<file path="src/rtl/mavg_pkg.sv">
// rtl/mavg_pkg.sv - shared sizes and types for the moving-average scheduler
package mavg_pkg;
   localparam int NCH     = 4;
   localparam int W       = 4;
   localparam int TAPS    = 4;
   localparam int TAPS_LG = $clog2(TAPS);
   localparam int SUMW    = W + TAPS_LG;
   localparam int CHW     = $clog2(NCH);

   typedef logic [W-1:0]    sample_t;
   typedef logic [SUMW-1:0] sum_t;
   typedef logic [CHW-1:0]  ch_t;
endpackage

</file>
<file path="src/rtl/rr_arb.sv">
// rtl/rr_arb.sv - round-robin arbiter with masking; owns the priority pointer
module rr_arb #(
   parameter  int NCH = 4,
   localparam int PW  = (NCH > 1) ? $clog2(NCH) : 1
) (
   input  logic           clk,
   input  logic           reset,
   input  logic [NCH-1:0] i_req,
   input  logic [NCH-1:0] i_mask,
   output logic [NCH-1:0] o_gnt
);
   logic [PW-1:0]  r_ptr;
   logic [PW-1:0]  w_next;
   logic [NCH-1:0] w_elig;
   logic           w_found;

   // Two passes: first the channels at/above the pointer, then the wrapped ones.
   always_comb begin
      o_gnt   = '0;
      w_next  = r_ptr;
      w_found = 1'b0;
      w_elig  = i_req & ~i_mask;
      for (int i = 0; i < NCH; i++) begin
         if (!w_found && i >= int'(r_ptr) && w_elig[i]) begin
            o_gnt[i] = 1'b1;
            w_next   = PW'((i + 1) % NCH);
            w_found  = 1'b1;
         end
      end
      for (int i = 0; i < NCH; i++) begin
         if (!w_found && w_elig[i]) begin
            o_gnt[i] = 1'b1;
            w_next   = PW'((i + 1) % NCH);
            w_found  = 1'b1;
         end
      end
      if (reset) begin
         o_gnt = '0;
      end
   end

   always_ff @(posedge clk) begin
      if (reset) begin
         r_ptr <= '0;
      end else if (w_found) begin
         r_ptr <= w_next;
      end
   end
endmodule

</file>
<file path="src/rtl/mavg_sched.sv">
// rtl/mavg_sched.sv - time-shared moving-average datapath over NCH channels
module mavg_sched
   import mavg_pkg::*;
(
   input  logic             clk,
   input  logic             reset,
   input  logic [NCH-1:0]   req,
   input  logic [NCH*W-1:0] x,
   output logic [NCH-1:0]   gnt,
   input  logic             clr,
   input  ch_t              clr_ch,
   output sample_t          y,
   output ch_t              y_ch,
   output logic             y_valid
);
   sample_t        r_hist [NCH][TAPS];
   sum_t           r_sum  [NCH];
   logic [NCH-1:0] w_mask;
   ch_t            w_gidx;
   logic           w_any;
   sum_t           w_new_sum;

   // A channel being cleared cannot also be granted, so clear never races accept.
   always_comb begin
      w_mask = '0;
      for (int i = 0; i < NCH; i++) begin
         w_mask[i] = clr && (clr_ch == ch_t'(i));
      end
   end

   rr_arb #(.NCH(NCH)) u_arb (
      .clk    (clk),
      .reset  (reset),
      .i_req  (req),
      .i_mask (w_mask),
      .o_gnt  (gnt)
   );

   always_comb begin
      w_gidx = '0;
      w_any  = |gnt;
      for (int i = 0; i < NCH; i++) begin
         if (gnt[i]) w_gidx = ch_t'(i);
      end
      w_new_sum = r_sum[w_gidx] + sum_t'(x[int'(w_gidx)*W +: W])
                - sum_t'(r_hist[w_gidx][TAPS-1]);
   end

   always_ff @(posedge clk) begin
      if (reset) begin
         for (int i = 0; i < NCH; i++) begin
            r_sum[i] <= '0;
            for (int j = 0; j < TAPS; j++) r_hist[i][j] <= '0;
         end
         y       <= '0;
         y_ch    <= '0;
         y_valid <= 1'b0;
      end else begin
         for (int i = 0; i < NCH; i++) begin
            if (w_mask[i]) begin
               r_sum[i] <= '0;
               for (int j = 0; j < TAPS; j++) r_hist[i][j] <= '0;
            end else if (gnt[i]) begin
               r_hist[i][0] <= x[i*W +: W];
               for (int j = 1; j < TAPS; j++) r_hist[i][j] <= r_hist[i][j-1];
               r_sum[i] <= w_new_sum;
            end
         end
         y_valid <= w_any;
         if (w_any) begin
            y    <= sample_t'(w_new_sum >> TAPS_LG);
            y_ch <= w_gidx;
         end
      end
   end
endmodule
</file>
<file path="config.mk">
export PLATFORM = ihp-sg13g2
export DESIGN_NAME = mavg_sched
export DESIGN_NICKNAME = d
export VERILOG_FILES = /design/src/rtl/mavg_pkg.sv /design/src/rtl/rr_arb.sv /design/src/rtl/mavg_sched.sv
export SDC_FILE = /design/constraint.sdc
export NUM_CORES = 1
export LEC_CHECK = 0
export ABC_AREA = 1
export BUFFER_PORTS_ARGS = -buffer_cell sg13g2_buf_2
export CAP_MARGIN = 40
export CORE_MARGIN = 25
export CORE_UTILIZATION = 45
export DETAILED_ROUTE_END_ITERATION = 12
export GPL_TIMING_DRIVEN = 0
export PLACE_DENSITY = 0.63
export SYNTH_ARGS = -nofsm -noshare
export SYNTH_HDL_FRONTEND = slang
export SYNTH_SLANG_ARGS = --single-unit
</file>
<file path="constraint.sdc">
create_clock -name clk -period 7.15 [get_ports clk]
set_clock_uncertainty 0.1 [all_clocks]
set_input_delay 0.715 -clock clk [delete_from_list [all_inputs] [get_ports clk]]
set_output_delay 0.715 -clock clk [all_outputs]
set_load 0.02 [all_outputs]
</file>
==> results.md, run 1 <==
* Status: finished, violations left
* Failing checks: fanout limit
* H-tree depth at 4
* Distinct cells, synth at 28
* RSZ-0062 raised after global routing: false
* Comb pwr share at 0.175
* RePlAce Congestion at 0.466
* Die X at 190 um
* Power density over cell area at 149 mW/mm^2
* Core area at 0.0189 mm^2
* Post-DP HPWL at 13900 um
* Antenna-violating nets left at 0
* Residual DRC count at 0
* Rows at 36
* Commonest cells after routing, fill and taps aside: nand2_1, o21ai_1, dfrbpq_1, tiehi, inv_1
* Tap Cells at 0
* Metal2 Wirelength at 9520 um
* Non-filler cells, final at 776
* Final number of hold-violating endpoints at 0
* Filler cells at 1057
* CTS Buf Count at 17
* CP top delay family: buffers and inverters
* Final Instance Area at 0.0109 mm^2
* Critical path peak fanout at 8
* Mux cell area share after synthesis at 0.00205
* Vias in the first global route at 4241
* Synthesized flop and latch total at 97
* Metal3 routed WL at 7480 um
* CP max-delay cell: xnor2_1
* Sw frac at 0.228
* Worst R2R Path Depth at 23
* Max-fanout violation count at 1
* Flop pwr share at 0.511
* Largest net degree at the start of global routing at 17
* Pleak at 0.559 uW
* Vias after detailed routing at 4105
* Root Buffer: buf_8
* Ys Warns at 1
* Total gr overflow at 0
* Mapped Area at 0.00883 mm^2
* Worst Hold Depth at 2
* Synth-to-Final Area Change at 23.0%
* FF/Latch Area at 0.00475 mm^2
* Mapped Cells at 587
* Slew Limit Fails at 0
* Hold endpoint: r_hist[0][4]$_SDFFCE_PN0P_
* Syn_area_per_cell at 15.0 um^2
* Starting Density at 0.466
* Clk sink count at 97
* Clock power frac at 0.314
* Slew headroom at 0.873
* Clock-pin slew on the worst setup and hold paths at 0.03 ns
* Tmin final at 3.71 ns
* Boundary Pins at 36
* Final WS setup at 3.44 ns
* Post-CTS sizing at 0
* Share of layout cells above drive strength 1 at 0.101
* Critical Path RT at 7.22 ns
* Crit-path max cell delay at 0.27 ns
* Commonest non-fill, non-tap cell in the layout: nand2_1
* CTS Buffer Depth at 2
* CP arrival at 3.78 ns
* R2R Path Start: u_arb.r_ptr[1]$_SDFFE_PP0P_
* Least-Margin Pin Slew at 0.319 ns
* Crit Path Class: input pin to flop
* Cell Count Post-Placement at 744
* Crit path buffers/inverters at 9
* Max cap viols at 0
* Hold path start: r_hist[0][4]$_SDFFCE_PN0P_
* Die ar. at 0.0361 mm^2
* Final WL at 17400 um
* Simple-gate share of the synthesized area at 0.209
* Reg2Reg Capture Point: y[2]$_SDFFE_PP0P_
* Pre-CTS WS at 3.20 ns
* Final setup TNS at 0 ns
* Antenna violations before repair at 0
* Drt initial violations at 214
* Min-delay worst type: flop to flop
* Worst Setup End Kind: flop
* Port buffer count at 34
* Sequential share of the synthesized area at 0.538
* Final Cycle Share at 0.519
* FF-to-FF setup slack at 3.84 ns
* Post-CTS setup buffer count at 0
* Per-cell routed wire length at 22.4 um
* Max Freq at 269 MHz
* Hold-fix buffers, CTS at 0
* N_diodes at 0
* Switching pwr at 370 uW
* Int Power at 1250 uW
* Metal4 WL post-DR at 372 um
* DIE HEIGHT at 190 um
* Total GRT Usage at 0.0675
* Layout net count at 788
* VDD IR-drop max at 0.00794 V
* Dpl cell area at 0.0100 mm^2
* First-pass iteration count of the detailed router at 4
* Skew-Pair Late Insertion Delay at 0.31 ns
* Via/cell ratio at 5.29
* CTS tree: built
* Post-synthesis compound-gate area fraction at 0.140
* Multi-input logic area at 0.00328 mm^2
* XOR/XNOR Fraction of Synth Area at 0.0197
* Worst setup SP type: input pin
* Final Setup Violations at 0
* Power Total at 1620 uW
* Main combinational cell family by area after synthesis: simple AND/OR/NAND/NOR gates
* First-pass GRT wire length at 27500 um
[power groups by stage]
stage | sequential, uW | clock (uW) | combinational, uW
floorplan | 837 | 0 | 195
global placement | 835 | 0 | 267
detailed placement | 836 | 0 | 281
CTS | 830 | 519 | 283
global route | 833 | 543 | 314
finish | 830 | 509 | 284
[cells in the mapped netlist]
| master | number | area share |
|---|---|---|
| nand2_1 | 174 | 0.14 |
| o21ai_1 | 99 | 0.10 |
| dfrbpq_1 | 97 | 0.54 |
| inv_1 | 73 | 0.045 |
| nand3_1 | 32 | 0.033 |
| a21oi_1 | 22 | 0.023 |
| buf_1 | 18 | 0.015 |
| xor2_1 | 8 | 0.013 |
| nand2_2 | 7 | 0.0086 |
| nor2_1 | 7 | 0.0058 |
| buf_8 | 6 | 0.016 |
| a22oi_1 | 5 | 0.0061 |
| nand2b_1 | 5 | 0.0051 |
| nor3_1 | 5 | 0.0051 |
| nor2b_1 | 4 | 0.0041 |
| xnor2_1 | 4 | 0.0066 |
| a21oi_2 | 3 | 0.0049 |
| buf_2 | 3 | 0.0031 |
| inv_2 | 3 | 0.0025 |
| a221oi_1 | 2 | 0.0033 |
| and2_1 | 2 | 0.0021 |
| nor2_2 | 2 | 0.0025 |
| a21o_1 | 1 | 0.0014 |
| buf_16 | 1 | 0.0051 |
| buf_4 | 1 | 0.0016 |
| inv_8 | 1 | 0.0021 |
| mux2_1 | 1 | 0.0021 |
| tiehi | 1 | 0.00082 |
[registers in the layout (all words and copies together) (netlist names)]
| name | cells |
|---|---|
| y | 4 |
| y_valid | 1 |
| y_ch | 2 |
| u_arb.r_ptr | 2 |
| r_sum | 24 |
| r_hist | 64 |
[worst min-delay path: stages, from the launching register on]
cell	delay [ns]
dfrbpq_1	0.17
nand2_1	0.04
o21ai_1	0.04
[final cells by class]
type	instances	share of cell area
Sequential cell	97	0.437
Multi-Input combinational cell	383	0.302
Clock buffer	17	0.0690
Tie cell	97	0.0648
Timing Repair Buffer	61	0.0464
Inverter	77	0.0402
Buffer	29	0.0331
Clock inverter	15	0.00752
[stage by stage]
step | util | hold WS (ns)
5_1_grt | 0.574 | 0.199
6_report | 0.574 | 0.187
3_3_place_gp | 0.519 | 0.177
2_1_floorplan | - | 0.168
3_5_place_dp | 0.530 | 0.181
4_1_cts | 0.574 | 0.189
[cell families (layout without fill, tap and decap cells)]
group                     after synthesis  count (layout)
other                                   1              97
and+or+nand+nor                       238             238
muxes                                   1               1
buffers and inverters                 106             199
xor gates and xnor gates               12              12
DFF                                    97              97
AOI/OAI and AO/OA                     132             132
[worst max path at each step]
stage,startpoint,to,slack (ns),cells after the start
finish,clr_ch[1],y[2]$_SDFFE_PP0P_,3.44,25
global route,clr_ch[1],r_sum[0][4]$_SDFFCE_PN0P_,3.17,27
CTS,clr_ch[1],y[2]$_SDFFE_PP0P_,3.51,25
detailed placement,clr_ch[1],y[2]$_SDFFE_PP0P_,3.20,25
global placement,clr_ch[1],y[2]$_SDFFE_PP0P_,3.72,21
floorplan,clr_ch[1],y[3]$_SDFFE_PP0P_,4.22,27
[layer usage]
| layer | part of all wire | vias to the layer above | global-route usage |
|---|---|---|---|
| Metal1 | - | 2218 | - |
| Metal3 | 0.43 | 69 | 0.106 |
| Metal2 | 0.55 | 1814 | 0.171 |
| Metal5 | 0.0016 | - | 0 |
| Metal4 | 0.021 | 4 | 0 |
(Power assumes the default switching activity.)
==> inputs of run 2 (changes only) <==
--- a/config.mk
+++ b/config.mk
@@ -5,14 +5,14 @@
 export SDC_FILE = /design/constraint.sdc
 export NUM_CORES = 1
 export LEC_CHECK = 0
-export ABC_AREA = 1
+export ABC_AREA = 0
 export BUFFER_PORTS_ARGS = -buffer_cell sg13g2_buf_2
 export CAP_MARGIN = 40
 export CORE_MARGIN = 25
 export CORE_UTILIZATION = 45
 export DETAILED_ROUTE_END_ITERATION = 12
 export GPL_TIMING_DRIVEN = 0
-export PLACE_DENSITY = 0.63
+export PLACE_DENSITY = 0.65
 export SYNTH_ARGS = -nofsm -noshare
 export SYNTH_HDL_FRONTEND = slang
 export SYNTH_SLANG_ARGS = --single-unit
==> constraint.sdc (replaced) <==
create_clock -name clk -period 3.4 [get_ports clk]
set_clock_uncertainty 0.1 [all_clocks]
set_input_delay 0.34 -clock clk [delete_from_list [all_inputs] [get_ports clk]]
set_output_delay 0.34 -clock clk [all_outputs]
set_load 0.02 [all_outputs]
==> run 2 against run 1 <==
The run still ends with fanout limit unresolved. Utilization fell by 0.43 points. Count of clock-buffer cells in the layout did not move. Clock power rose by 110%. Sequential share of layout area fell by 4.0 points. Hold slack got worse by 0.043 ns. Non-clock buffer count rose by 39.
==> results.md, run 2 <==
* Status: finished, violations left (unchanged)
* Worst R2R Path Depth at 23 (unchanged)
* Boundary Pins at 36 (unchanged)
* Tmin final at 3.24 ns
* Crit Path Class: input pin to flop (unchanged)
* Tap Cells at 0 (unchanged)
* Filler cells at 1179 (was 1057)
* Critical path peak fanout at 8 (unchanged)
* Critical Path RT at 3.48 ns (was 7.22 ns)
* Post-DP HPWL at 16400 um (was 13900 um)
* Total GRT Usage at 0.0715 (was 0.0675)
* Final WL at 20300 um (was 17400 um)
* H-tree depth at 4 (unchanged)
* CP arrival at 3.32 ns (was 3.78 ns)
* Clk sink count at 97 (unchanged)
* Pleak at 0.627 uW (was 0.559 uW)
* Vias after detailed routing at 4864 (was 4105)
* Hold endpoint: r_hist[3][15]$_SDFFCE_PN0P_ (was r_hist[0][4]$_SDFFCE_PN0P_)
* Synthesized flop and latch total at 97 (unchanged)
* Max Freq at 308 MHz
* RePlAce Congestion at 0.482 (was 0.466)
* Final Cycle Share at 0.954
* Skew-Pair Late Insertion Delay at 0.30 ns (was 0.31 ns)
* Failing checks: fanout limit (unchanged)
* Rows at 38 (was 36)
* Hold slack at 0.144 ns (was 0.187 ns)
* CTS Buf Count at 17 (unchanged)
* Leading registers by flop count: r_hist: 64 flops, r_sum: 24 flops, y: 4 flops (unchanged)
* Ys Warns at 1 (unchanged)
* Antenna-violating nets left at 0 (unchanged)
* Top-area cell type share of the netlist area at 0.488 (was 0.538)
* Antenna violations before repair at 0 (unchanged)
* Least-Margin Pin Slew at 0.507 ns (was 0.319 ns)
* VDD IR-drop max at 0.00919 V (was 0.00794 V)
* Power Total at 3400 uW (was 1620 uW)
* Residual DRC count at 0 (unchanged)
* Multi-input logic area at 0.00409 mm^2 (was 0.00328 mm^2)
* Final Setup Violations at 0 (unchanged)
* Most flop-heavy register: r_hist (unchanged)
* First-pass iteration count of the detailed router at 4 (unchanged)
* Hold path start: x[15] (was r_hist[0][4]$_SDFFCE_PN0P_)
* Die ar. at 0.0389 mm^2 (was 0.0361 mm^2)
* First-pass GRT wire length at 32000 um (was 27500 um)
* Clock-pin slew on the worst setup and hold paths at 0.03 ns (about the same)
* Slew Limit Fails at 0 (unchanged)
* Vias in the first global route at 4826 (was 4241)
* Syn_area_per_cell at 15.7 um^2 (was 15.0 um^2)
* Worst Hold Depth at 3 (was 2)
* Final setup TNS at 0 ns (unchanged)
* Post-synth top cells: dfrbpq_1, inv_1, nand2_1 (was nand2_1, o21ai_1, dfrbpq_1)
* Mapped Cells at 621 (was 587)
* Reg2Reg Capture Point: r_sum[0][5]$_SDFFCE_PN0P_ (was y[2]$_SDFFE_PP0P_)
* Synth area leaders: dfrbpq_1, a22oi_1, nand2_1 (was dfrbpq_1, nand2_1, o21ai_1)
* Synth-to-Final Area Change at 22.9% (was 23.0%)
* Metal4 WL post-DR at 961 um (was 372 um)
* Die X at 197 um (was 190 um)
* N_diodes at 0 (unchanged)
* Slew headroom at 0.798 (was 0.873)
* Sequential share of the synthesized area at 0.488 (was 0.538)
* Worst setup SP type: input pin (unchanged)
* R2R Path Start: u_arb.r_ptr[1]$_SDFFE_PP0P_ (unchanged)
* Largest net degree at the start of global routing at 17 (unchanged)
* FF/Latch Area at 0.00475 mm^2 (unchanged)
* Root Buffer: buf_8 (unchanged)
* Port buffer count at 29 (was 34)
* DIE HEIGHT at 197 um (was 190 um)
* Distinct cells, synth at 36 (was 28)
* Total gr overflow at 0 (unchanged)
* Layout net count at 841 (was 788)
* Via/cell ratio at 5.87 (was 5.29)
* Metal3 routed WL at 8750 um (was 7480 um)
* Max cap viols at 0 (unchanged)
* Core area at 0.0210 mm^2 (was 0.0189 mm^2)
* Starting Density at 0.463 (was 0.466)
* FF-to-FF setup slack at 0.22 ns (was 3.84 ns)
* Primary FF master, synth: dfrbpq_1 (unchanged)
* Min-delay worst type: input pin to flop (was flop to flop)
* Final number of hold-violating endpoints at 0 (unchanged)
* Share of layout cells above drive strength 1 at 0.105 (was 0.101)
* Metal2 Wirelength at 10600 um (was 9520 um)
* Drt initial violations at 409 (was 214)
* Area leader, netlist: dfrbpq_1 (unchanged)
* CTS Buffer Depth at 2 (unchanged)
* Final Util at 0.569 (was 0.574)
* Power density over cell area at 284 mW/mm^2 (was 149 mW/mm^2)
* Max FFs per register at 64 (unchanged)
* Commonest cells after routing, fill and taps aside: dfrbpq_1, tiehi, inv_1 (was nand2_1, o21ai_1, dfrbpq_1, tiehi, inv_1)
* Max-fanout violation count at 1 (unchanged)
* Worst Setup End Kind: flop (unchanged)
* Per-cell routed wire length at 24.5 um (was 22.4 um)
* Mapped Area at 0.00974 mm^2 (was 0.00883 mm^2)
* CTS tree: built (unchanged)
* Most common cell in the synthesized netlist: dfrbpq_1 (was nand2_1)
## run 2: cell types whose count changed in the layout (fill, tap and decap cells not counted), sizes merged, moves of 18 or more
cell,change
a221oi,+19
a22oi,+56
and2,+18
buf,+39
mux2,+24
nand2,-113
nor2,+33
o21ai,-74
## run 2: logic make-up after synthesis
logic type                after synthesis  share of synthesized area
and+or+nand+nor                       213                      0.192
buffers and inverters                 123                     0.0911
DFF                                    97                      0.488
AOI/OAI and AO/OA                     153                      0.169
muxes                                  25                     0.0466
other                                   1                   0.000745
xor gates and xnor gates                9                     0.0134
## run 2: per-stage QoR
stage / std cells / area [um^2] / setup WS (ns)
after floorplan: 717 / 10400 / 0.491
after global placement: 746 / 10700 / -0.0427
after detailed placement: 780 / 10900 / -0.649
after CTS: 817 / 11800 / 0.0179
after global routing: 829 / 12000 / -0.00657
final: 829 / 12000 / 0.157
## run 2: power breakdown
part / internal, uW / switching [uW]
clock: 717 / 352
combinational: 266 / 368
sequential: 1660 / 30.6
## run 2: worst max path at each step
stage	startpoint	to
after floorplan	clr	r_sum[0][5]$_SDFFCE_PN0P_
after global placement	reset	r_sum[3][4]$_SDFFCE_PN0P_
after detailed placement	clr_ch[1]	r_sum[2][5]$_SDFFCE_PN0P_
after CTS	clr_ch[1]	r_sum[3][5]$_SDFFCE_PN0P_
after global routing	clr_ch[1]	y[2]$_SDFFE_PP0P_
final	clr_ch[1]	r_sum[0][5]$_SDFFCE_PN0P_
## run 2: per-layer routing
layer   share of wire  global-route usage
Metal5              0                   0
Metal4          0.047                   0
Metal3           0.43               0.111
Metal2           0.52               0.183
## run 2: final cells by class
cell class,instances,area share
multi-input cells,400,0.342
clock inverters,15,0.00682
clock buffers,17,0.0626
inverters,74,0.0338
flip-flops and latches,97,0.397
plain buffers,48,0.0408
tie cells,97,0.0588
repair buffers,81,0.0584
## run 2: critical path, cell delays in order
cell,delay (ns)
buf_8,0.05
buf_4,0.10
nor2b_2,0.04
buf_8,0.08
a221oi_1,0.21
a221oi_1,0.16
nand2_1,0.09
buf_4,0.12
buf_4,0.11
inv_1,0.05
buf_4,0.09
buf_2,0.12
buf_2,0.12
buf_4,0.11
and2_1,0.09
a221oi_1,0.14
xnor2_1,0.19
buf_8,0.11
buf_4,0.11
nand2_2,0.06
a221oi_1,0.15
nand3_1,0.14
buf_8,0.11
buf_1,0.07
mux2_1,0.12
or4_1,0.20
## run 2: what timing repair did
item / CTS / global route
pin swaps: 3 / 7
endpoints found under the setup margin: 16 / 20
hold buffers: 0 / 0
resized for setup: 8 / 13
setup buffers: 5 / 13
